## src/rtl/alu_op_sequencer.sv

```systemverilog
// Operand/opcode sequencer for the ALU datapath: loads A, B and opcode from a shared
// bus on load edges, runs the datapath for LAT cycles, then captures and holds the result.
module alu_op_sequencer #(
   parameter int unsigned WIDTH   = 6,
   parameter int unsigned OPW     = 3,
   parameter int unsigned NUM_OPS = 5,
   parameter int unsigned LAT     = 1
) (
   input  logic             clk,
   input  logic             rst,
   input  logic [WIDTH-1:0] data_in,
   input  logic             load,
   input  logic [WIDTH-1:0] alu_y,
   output logic [WIDTH-1:0] op_a,
   output logic [WIDTH-1:0] op_b,
   output logic [OPW-1:0]   op_sel,
   output logic             op_valid,
   output logic [WIDTH-1:0] result,
   output logic             result_valid,
   output logic             err,
   output logic [2:0]       state
);

   localparam int unsigned CntW = (LAT > 1) ? $clog2(LAT) : 1;
   localparam logic [CntW-1:0] CntInit = CntW'(LAT - 1);

   typedef enum logic [2:0] {
      StA    = 3'd0,
      StB    = 3'd1,
      StOp   = 3'd2,
      StExec = 3'd3,
      StDone = 3'd4
   } state_e;

   state_e           state_q, state_d;
   logic             load_q;
   logic             ld;
   logic             op_legal;
   logic [WIDTH-1:0] op_a_q, op_a_d;
   logic [WIDTH-1:0] op_b_q, op_b_d;
   logic [OPW-1:0]   op_sel_q, op_sel_d;
   logic [WIDTH-1:0] result_q, result_d;
   logic             result_valid_q, result_valid_d;
   logic             err_q, err_d;
   logic [CntW-1:0]  cnt_q, cnt_d;

   assign ld       = load & ~load_q;
   assign op_legal = 32'(data_in[OPW-1:0]) < NUM_OPS;

   always_ff @(posedge clk or posedge rst) begin
      if (rst) begin
         state_q        <= StA;
         load_q         <= 1'b0;
         op_a_q         <= '0;
         op_b_q         <= '0;
         op_sel_q       <= '0;
         result_q       <= '0;
         result_valid_q <= 1'b0;
         err_q          <= 1'b0;
         cnt_q          <= '0;
      end else begin
         state_q        <= state_d;
         load_q         <= load;
         op_a_q         <= op_a_d;
         op_b_q         <= op_b_d;
         op_sel_q       <= op_sel_d;
         result_q       <= result_d;
         result_valid_q <= result_valid_d;
         err_q          <= err_d;
         cnt_q          <= cnt_d;
      end
   end

   always_comb begin
      state_d        = state_q;
      op_a_d         = op_a_q;
      op_b_d         = op_b_q;
      op_sel_d       = op_sel_q;
      result_d       = result_q;
      result_valid_d = result_valid_q;
      err_d          = err_q;
      cnt_d          = cnt_q;
      case (state_q)
         StA: begin
            if (ld) begin
               op_a_d  = data_in;
               state_d = StB;
            end
         end
         StB: begin
            if (ld) begin
               op_b_d  = data_in;
               state_d = StOp;
            end
         end
         StOp: begin
            if (ld) begin
               op_sel_d = data_in[OPW-1:0];
               if (op_legal) begin
                  cnt_d   = CntInit;
                  state_d = StExec;
               end else begin
                  // Illegal opcode skips the datapath entirely.
                  err_d    = 1'b1;
                  result_d = '0;
                  state_d  = StDone;
               end
            end
         end
         StExec: begin
            if (cnt_q != '0) begin
               cnt_d = cnt_q - CntW'(1);
            end else begin
               result_d       = alu_y;
               result_valid_d = 1'b1;
               state_d        = StDone;
            end
         end
         StDone: begin
            if (ld) begin
               result_valid_d = 1'b0;
               err_d          = 1'b0;
               state_d        = StA;
            end
         end
         default: begin
            result_valid_d = 1'b0;
            err_d          = 1'b0;
            state_d        = StA;
         end
      endcase
   end

   assign op_a         = op_a_q;
   assign op_b         = op_b_q;
   assign op_sel       = op_sel_q;
   assign op_valid     = (state_q == StExec);
   assign result       = result_q;
   assign result_valid = result_valid_q;
   assign err          = err_q;
   assign state        = state_q;

endmodule

```

## config.mk

```make
export PLATFORM = ihp-sg13g2
export DESIGN_NAME = alu_op_sequencer
export DESIGN_NICKNAME = d
export VERILOG_FILES = /design/src/rtl/alu_op_sequencer.sv
export SDC_FILE = /design/constraint.sdc
export NUM_CORES = 1
export LEC_CHECK = 0
export ABC_AREA = 1
export ABC_CLOCK_PERIOD_IN_PS = 1030
export BUFFER_PORTS_ARGS = -buffer_cell sg13g2_buf_2
export CORE_UTILIZATION = 30
export CTS_CLUSTER_SIZE = 7
export DETAILED_ROUTE_END_ITERATION = 10
export HOLD_SLACK_MARGIN = 0.1
export PLACE_DENSITY = 0.58
export RECOVER_POWER = 100
export SYNTH_ARGS = -nofsm -noshare
export SYNTH_HDL_FRONTEND = slang
export SYNTH_SLANG_ARGS = --single-unit
```

## constraint.sdc

```tcl
create_clock -name clk -period 1.03 [get_ports clk]
set_clock_uncertainty 0.1 [all_clocks]
set_input_delay 0.206 -clock clk [delete_from_list [all_inputs] [get_ports clk]]
set_output_delay 0.206 -clock clk [all_outputs]
set_load 0.005 [all_outputs]
```

==> flow_summary.yaml, run 1 <==
outcome:
  status: "complete, no violations"
sta:
  slew_viol_final: 0
  slew_headroom_pct: 91.11
  timing.hold.ws_ns: 0.1111
  setup_viol: 0
  hold_viol_final: 0
  min_period_ns: 0.9861
  fin_crit_sh_pct: 95.74
  worst_slack_ns: 0.04392
  tightest_slew_ns: 0.2228
  rsz0062_at_grt: "yes"
  fmax_ghz: 1.014
  drv_fanout: 0
clock_network:
  cts_root_buf: "buf_4"
  clock_sinks: 27
  cts_max_level: 2
  path_clk_slew_ns: 0.05
  clk_path_buf_depth: 2
  cts_tree: "done"
  insertion_delay_ns: 0.20
  cts_buffers: 5
drt:
  drtIter0Drc: 78
  via_per_inst: 5.117
  ant_nets: 0
  routed_wl_um: 4341
  vias: 1003
  wl_per_cell_um: 22.15
  firstDrtPassIters: 4
  drc: 0
power_and_ir_drop:
  p_per_area_nw_per_um2: 1164
  vdd_drop_max_uv: 6954
  p_leak_uw: 0.2492
critical_path:
  crit_family: "buffers and inverters"
  crit_required_ns: 0.72
  crit_cells: 3
  r2r-start: "state[2]$_DFFE_PP0P_"
  critPathKind: "reg2out"
  start_kind: "flip-flop"
  arrival_ns: 0.68
  slowest_stage: "dfrbpq_2"
  reg2reg_to: "result[1]$_DFFE_PP0P_"
  reg2reg_depth: 6
  critical-path-max-stage-delay_ns: 0.23
  worst-path-buf-inv: 3
  end_kind: "primary output"
  crit_chain: "buf_8 > buf_1 > buf_2"
  critPathMaxFanout: 5
  rrSetupSlack_ns: 0.05
finish:
  drive_gt1_share_pct: 21.43
  antennaDiodeCount: 0
  nNetsFinal: 212
  area_growth_pct: 33.82
  layout.cells.non_filler: 196
  finish.instance_area_um2: 2821
yosys:
  yosysMostFrequentCell: "nand2_1"
  yosysTopAreaCellShare_pct: 62.74
  synth_comb_area_leader: "simple AND/OR/NAND/NOR gates"
  synth_common_cells: "nand2_1, dfrbpq_1, o21ai_1"
  muxShareOfSynthArea_pct: 0
  ys_warn_count: 1
  synth_top_cell_by_area: "dfrbpq_1"
  synth-compound-area-share_pct: 9.639
  yosys-top-cells-area: "dfrbpq_1, nand2_1, o21ai_1"
  synth_cell_types: 15
  syn-num-nets: 138
  synth_cells: 123
  syn_area_um2: 2108
  yosysSeqAreaShare_pct: 62.74
  syn_avg_cell_area_um2: 17.14
  synthFlopType: "dfrbpq_1"
  synth_seq_cells: 27
  yosys.area_share.simple_pct: 22.12
  synth-xor-area-share_pct: 0
grt:
  antenna_found_initial: 0
  overflow: 0
  grt_max_degree: 9
  first_global_vias: 1112
  grtUsageTotal_pct: 4.462
  grt_pass1_wl_um: 6904
min_path:
  min_from: "data_in[5]"
  hold_depth: 3
  hold_class: "in2reg"
  min_to: "op_b[5]$_DFFE_PP0P_"
die:
  die_area_um2: 14120
  num_io_pins: 42
  die_h_um: 118.8
  start_util_pct: 31.80
  core_area_um2: 6630
  die_w_um: 118.8
  rows: 21
  taps: 0
placed_design:
  gp_congestion: 0.5535
  dp_slack_ns: 0.02683
  placed_area_um2: 2558
  place_inst: 174
  hpwlAfterDp_um: 3406
  port_buffers: 41
job:
  maxCapViolations: 0
[placed cells by master (no fill, tap or decap), drive strengths merged]
cell	count
nor2	3
nand3	3
nor3	4
nand2b	1
dlygate4sd3	9
a21o	1
inv	15
nor2b	1
a21oi	2
dfrbpq	27
o21ai	19
buf	65
nand2	46
[how the worst max path moves through the flow]
| stage | start | to | slack, ns |
|---|---|---|---|
| finish | state[0]$_DFFE_PP0P_ | state[0] | 0.04 |
| CTS | state[1]$_DFFE_PP0P_ | op_b[4]$_DFFE_PP0P_ | 0.0008 |
| global placement | load | op_sel[1]$_DFFE_PP0P_ | 0.05 |
| global route | state[2]$_DFFE_PP0P_ | result[2]$_DFFE_PP0P_ | -0.02 |
| floorplan | rst | err$_DFFE_PP0P_ | 0.05 |
| detailed placement | load | result[4]$_DFFE_PP0P_ | 0.03 |
[worst reg2reg max path: stages, from the launching register on]
cell and delay [ns]:
dfrbpq_2 0.22, nor3_2 0.16, nand2_1 0.11, nand3_1 0.08, buf_4 0.11, nand2_1 0.05, nand2_1 0.03
[kinds of logic (layout without fill, tap and decap cells)]
family | after synthesis | in the layout
simple gates | 58 | 58
flops | 27 | 27
compound gates | 22 | 22
buf+inv | 16 | 89
[area by class of cell]
class	count	area, µm²
clock buffers	5	72.58
multi-input cells	80	684.0
fillers	435	3808
inverters	14	88.91
flip-flops and latches	27	1328
repair buffers	69	642.3
clock inverters	1	5.443
[metrics by stage]
step / utilization, % / total power, µW / TNS (ns)
final: 42.56 / 3285 / 0
after global routing: 42.56 / 3495 / -0.09433
after global placement: 38.59 / 2857 / 0
after CTS: 42.45 / 3334 / 0
after floorplan: - / 2436 / 0
after detailed placement: 38.59 / 2883 / 0
[flip-flops by register name, summed over array words and instances (netlist names)]
register,count
result,6
err,1
result_valid,1
op_sel,3
op_a,6
op_b,6
state,3
load_q,1
[power by group]
part / internal [µW] / switching, µW / total, µW
Combinational: 387 / 401 / 788
Clock: 183 / 222 / 405
Sequential: 1960 / 137 / 2090
Total: 2530 / 759 / 3280
[layer usage]
| metal | wire [µm] | track usage (%) | up-vias |
|---|---|---|---|
| Metal5 | 0 | 0 | - |
| Metal4 | 15 | 0 | 0 |
| Metal3 | 2055 | 7.730 | 8 |
| Metal2 | 2269 | 10.41 | 436 |
| Metal1 | - | - | 559 |
[timing repair]
item,in CTS,in global routing
pin swaps,1,3
setup buffers,2,5
resized for setup,6,4
endpoints found under the setup margin,1,15
hold buffers,9,0
endpoints found under the hold margin,9,0
(Power assumes the default switching activity.)
==> run 2: changes to the inputs <==
BUFFER_PORTS_ARGS = -buffer_cell sg13g2_buf_1   (was -buffer_cell sg13g2_buf_2)
==> run 2 against run 1 <==
  * Register-to-register slack barely moved
  * Global-route usage fell by 0.14 points
  * Clock-buffer cell count did not move
  * Critical path depth rose by 2
  * Setup slack improved by 0.0080 ns
  * Non-clock buffer count did not move
  * Combinational power fell by 5.1%
  * Largest power group unchanged
==> flow_summary.yaml, run 2 (same netlist as run 1, synthesis figures left out) <==
clock_network:
  clock_sinks: 27
  cts_buffers: 5
  clk_path_buf_depth: 2
  cts_max_level: 2
  path_clk_slew_ns: 0.05
  cts_tree: "done"
  insertion_delay_ns: 0.19
  cts_root_buf: "buf_4"
die:
  num_io_pins: 42
  rows: 21
  start_util_pct: 31.80
  die_w_um: 118.8
  core_area_um2: 6630
  die_h_um: 118.8
  die_area_um2: 14120
  taps: 0
min_path:
  min_to: "op_b[4]$_DFFE_PP0P_"
  min_from: "data_in[4]"
  hold_depth: 3
  hold_class: "in2reg"
sta:
  tightest_slew_ns: 0.2288
  slew_headroom_pct: 90.88
  slew_viol_final: 0
  min_period_ns: 0.9781
  worst_slack_ns: 0.05188
  hold_viol_final: 0
  setup_viol: 0
  fin_crit_sh_pct: 94.96
  timing.hold.ws_ns: 0.1108
  drv_fanout: 0
  fmax_ghz: 1.022
critical_path:
  arrival_ns: 0.94
  crit_required_ns: 0.99
  end_kind: "flip-flop"
  start_kind: "flip-flop"
  reg2reg_depth: 5
  reg2reg_to: "op_b[0]$_DFFE_PP0P_"
  critPathKind: "reg2reg"
  rrSetupSlack_ns: 0.05
  crit_path_start: "state[0]$_DFFE_PP0P_"
  r2r-start: "state[0]$_DFFE_PP0P_"
  critPathMaxFanout: 6
finish:
  area_growth_pct: 31.15
  seq_area_um2: 1328
  nNetsFinal: 212
  drive_gt1_share_pct: 12.76
  final_cell_mix: "buf_1, nand2_1, dfrbpq_1"
  fillCellCount: 420
  antennaDiodeCount: 0
  layout.cells.non_filler: 196
  mostFrequentLayoutCell: "buf_1"
  multi_input_area_um2: 680.4
placed_design:
  gp_congestion: 0.5704
  port_buffers: 41
  dp_slack_ns: -0.01966
  hpwlAfterDp_um: 3325
  place_inst: 173
outcome:
  status: "complete, no violations"
grt:
  grtUsageTotal_pct: 4.324
  antenna_found_initial: 0
  grt_pass1_wl_um: 6768
  first_global_vias: 1102
  overflow: 0
  grt_max_degree: 9
power_and_ir_drop:
  seqPwrFrac_pct: 64.7
  p_leak_uw: 0.2558
  power_switching_uw: 742.1
  p_int_uw: 2489
  p_clk_share_pct: 12.2
  vdd_drop_max_uv: 3935
  swShare_pct: 22.97
  p_per_area_nw_per_um2: 1169
  p_comb_share_pct: 23.1
drt:
  via_per_inst: 5.184
  drc: 0
  firstDrtPassIters: 3
  routed_wl_um: 4192
  wl_per_cell_um: 21.39
  vias: 1016
  ant_nets: 0
  drtIter0Drc: 38
job:
  maxCapViolations: 0
==> run 2: changes by cell type in the layout (fill, tap and decap cells not counted), sizes merged <==
cell	previous run	this run
buf	65	66
dlygate4sd3	9	8
==> run 2: through the flow <==
step / area (µm²) / utilization (%) / setup TNS [ns] / power, µW
after floorplan: 2108 / - / 0 / 2436
after global placement: 2464 / 37.16 / 0 / 2763
after detailed placement: 2464 / 37.16 / -0.01966 / 2782
after CTS: 2696 / 40.67 / -0.01018 / 3213
after global routing: 2765 / 41.71 / -0.003025 / 3444
final: 2765 / 41.71 / 0 / 3231
==> run 2: final cells by class <==
| type | instances | area share (%) |
|---|---|---|
| sequential | 27 | 48.03 |
| multi-input combinational | 80 | 24.61 |
| timing repair buffer | 69 | 21.33 |
| inverter | 14 | 3.215 |
| clock buffer | 5 | 2.625 |
| clock inverter | 1 | 0.1969 |
==> run 2: repair_timing <==
| item | CTS | global route |
|---|---|---|
| setup buffers | 1 | 8 |
| pin swaps | 0 | 3 |
| endpoints found under the hold margin | 8 | 0 |
| gates cloned | 0 | 0 |
| setup endpoints to repair | 2 | 26 |
| hold buffers | 8 | 0 |
| gates resized for setup | 5 | 4 |
==> run 2: worst max-delay path by stage <==
stage	slack, ns	depth (start not counted)	end
after floorplan	0.05	1	err$_DFFE_PP0P_
after global placement	0.02	6	result[1]$_DFFE_PP0P_
after detailed placement	-0.02	6	result[0]$_DFFE_PP0P_
after CTS	-0.01	3	op_valid
after global routing	-0.003	6	result[0]$_DFFE_PP0P_
final	0.05	5	op_b[0]$_DFFE_PP0P_
==> run 2: power groups by stage <==
stage / registers (µW) / logic (µW) / clock network, µW
2_1_floorplan: 2110 / 328 / 0
3_3_place_gp: 2110 / 656 / 0
3_5_place_dp: 2110 / 668 / 0
4_1_cts: 2100 / 707 / 409
5_1_grt: 2120 / 869 / 453
6_report: 2090 / 748 / 394
==> run 2: worst max-delay path, stage by stage (launching register included) <==
cell and delay [ns]:
dfrbpq_2 0.23, inv_1 0.07, nor3_2 0.14, nand2_2 0.07, buf_1 0.13, o21ai_1 0.11
==> run 2: layer usage <==
| metal | wire length [µm] | vias up | GRT usage, % |
|---|---|---|---|
| Metal5 | 0 | - | 0 |
| Metal1 | - | 557 | - |
| Metal2 | 2115 | 455 | 10.07 |
| Metal3 | 2063 | 4 | 7.500 |
| Metal4 | 13 | 0 | 0 |
==> run 3: changes to the inputs <==
CORE_MARGIN = 20   (was unset)
SETUP_SLACK_MARGIN = 0.5   (was unset)
==> run 3 against run 2 <==
  * Flip-flop and latch count is the same
  * Routed wire length grew 14%
  * Setup slack gained 0.016 ns
  * Final cell count grew 13%
  * Largest power group unchanged
==> flow_summary.yaml, run 3 (same netlist as run 1, synthesis figures left out) <==
clock_network:
  clock_sinks: 27
  path_clk_slew_ns: 0.05
  cts_tree: "done"
  clk_path_buf_depth: 2
  cts_max_level: 2
  cts_buffers: 5
  insertion_delay_ns: 0.19
  cts_root_buf: "buf_4"
critical_path:
  r2r-start: "state[2]$_DFFE_PP0P_"
  crit_path_start: "state[1]$_DFFE_PP0P_"
  arrival_ns: 0.66
  critPathKind: "reg2out"
  start_kind: "flip-flop"
  critPathMaxFanout: 2
  end_kind: "primary output"
  reg2reg_depth: 5
  crit_required_ns: 0.72
  rrSetupSlack_ns: 0.07
finish:
  drive_gt1_share_pct: 21.72
  layout.cells.non_filler: 221
  final_cell_mix: "buf_1, nand2_1, dfrbpq_1"
  nNetsFinal: 235
  antennaDiodeCount: 0
  area_growth_pct: 39.85
  fillCellCount: 439
  mostFrequentLayoutCell: "buf_1"
drt:
  vias: 1075
  wl_per_cell_um: 21.67
  drc: 0
  wl_metal2_um: 2612
  drtIter0Drc: 65
  wl_metal3_um: 2138
  ant_nets: 0
  firstDrtPassIters: 4
  routed_wl_um: 4789
  wl_metal4_um: 38
  via_per_inst: 4.864
grt:
  antenna_found_initial: 0
  grt_pass1_wl_um: 7120
  grtUsageTotal_pct: 4.189
  overflow: 0
  first_global_vias: 1110
  grt_max_degree: 9
sta:
  fin_crit_sh_pct: 93.45
  min_period_ns: 0.9625
  rsz0062_at_grt: "yes"
  slew_viol_final: 0
  setup_viol: 0
  worst_slack_ns: 0.06748
  fmax_ghz: 1.039
  tightest_slew_ns: 0.2433
  hold_viol_final: 0
  drv_fanout: 0
  slew_headroom_pct: 90.30
die:
  die_w_um: 123.8
  rows: 21
  start_util_pct: 31.80
  num_io_pins: 42
  taps: 0
  die_area_um2: 15330
  die_h_um: 123.8
  core_area_um2: 6630
power_and_ir_drop:
  p_leak_uw: 0.2395
  p_per_area_nw_per_um2: 1194
  vdd_drop_max_uv: 6117
min_path:
  hold_depth: 1
  hold_class: "in2reg"
  min_from: "load"
placed_design:
  dp_slack_ns: -0.02702
  gp_congestion: 0.5407
  hpwlAfterDp_um: 3385
  port_buffers: 41
  place_inst: 170
outcome:
  status: "complete, no violations"
job:
  maxCapViolations: 0
## run 3: cell types whose count changed in the layout (fill, tap and decap cells not counted), sizes merged
cell,change
dlygate4sd3,-8
buf,+33
## run 3: critical path, cell delays in order (launching register included)
cell and delay (ns):
dfrbpq_2 0.21, inv_4 0.03, nor2_2 0.06, nand2_2 0.05, inv_2 0.04, buf_2 0.07
## run 3: path summary, 6_finish.rpt
check,end
max in group asynchronous,load_q$_DFF_PP0_
worst max register to register,op_a[5]$_DFFE_PP0P_
worst min register to register,result[1]$_DFFE_PP0P_
worst max-delay path,op_valid
min in group asynchronous,result[5]$_DFFE_PP0P_
worst min-delay path,load_q$_DFF_PP0_
## run 3: where the power goes
part           switching [µW]  total (µW)  internal (µW)
logic                     501        1010            511
registers                 126        2080           1960
clock network             219         424            204
total                     846        3520           2670
## run 3: per-stage QoR
| stage | hold WS [ns] | total power (µW) | setup TNS [ns] | area, µm² | utilization, % |
|---|---|---|---|---|---|
| floorplan | 0.1382 | 2453 | 0 | 2137 | - |
| global placement | 0.1747 | 2784 | 0 | 2477 | 37.36 |
| detailed placement | 0.1790 | 2803 | -0.09922 | 2477 | 37.36 |
| CTS | 0.006778 | 3552 | 0 | 2965 | 44.72 |
| global route | -0.004503 | 3731 | 0 | 2948 | 44.47 |
| finish | 0.01182 | 3520 | 0 | 2948 | 44.47 |
## run 3: metal layers
| layer | up-vias | track usage [%] | part of all wire [%] |
|---|---|---|---|
| Metal1 | 605 | - | - |
| Metal2 | 464 | 10.46 | 55 |
| Metal3 | 6 | 6.671 | 45 |
| Metal4 | 0 | 0.1216 | 0.79 |
| Metal5 | - | 0 | 0 |
## run 3: cell type report
| class | count | area [µm²] | share of cell area [%] |
|---|---|---|---|
| Multi-Input combinational cell | 80 | 723.9 | 24.55 |
| Sequential cell | 27 | 1330 | 45.11 |
| Timing Repair Buffer | 92 | 707.6 | 24.00 |
| Inverter | 14 | 94.35 | 3.200 |
| Clock inverter | 1 | 5.443 | 0.1846 |
| Clock buffer | 7 | 87.09 | 2.954 |
## run 3: timing repair
item                                    CTS  global route
endpoints found under the setup margin   69            53
gates cloned                              0             0
setup buffers                            35             8
resized for setup                        46            13
hold endpoints to repair                  9             9
pin swaps                                 7             2
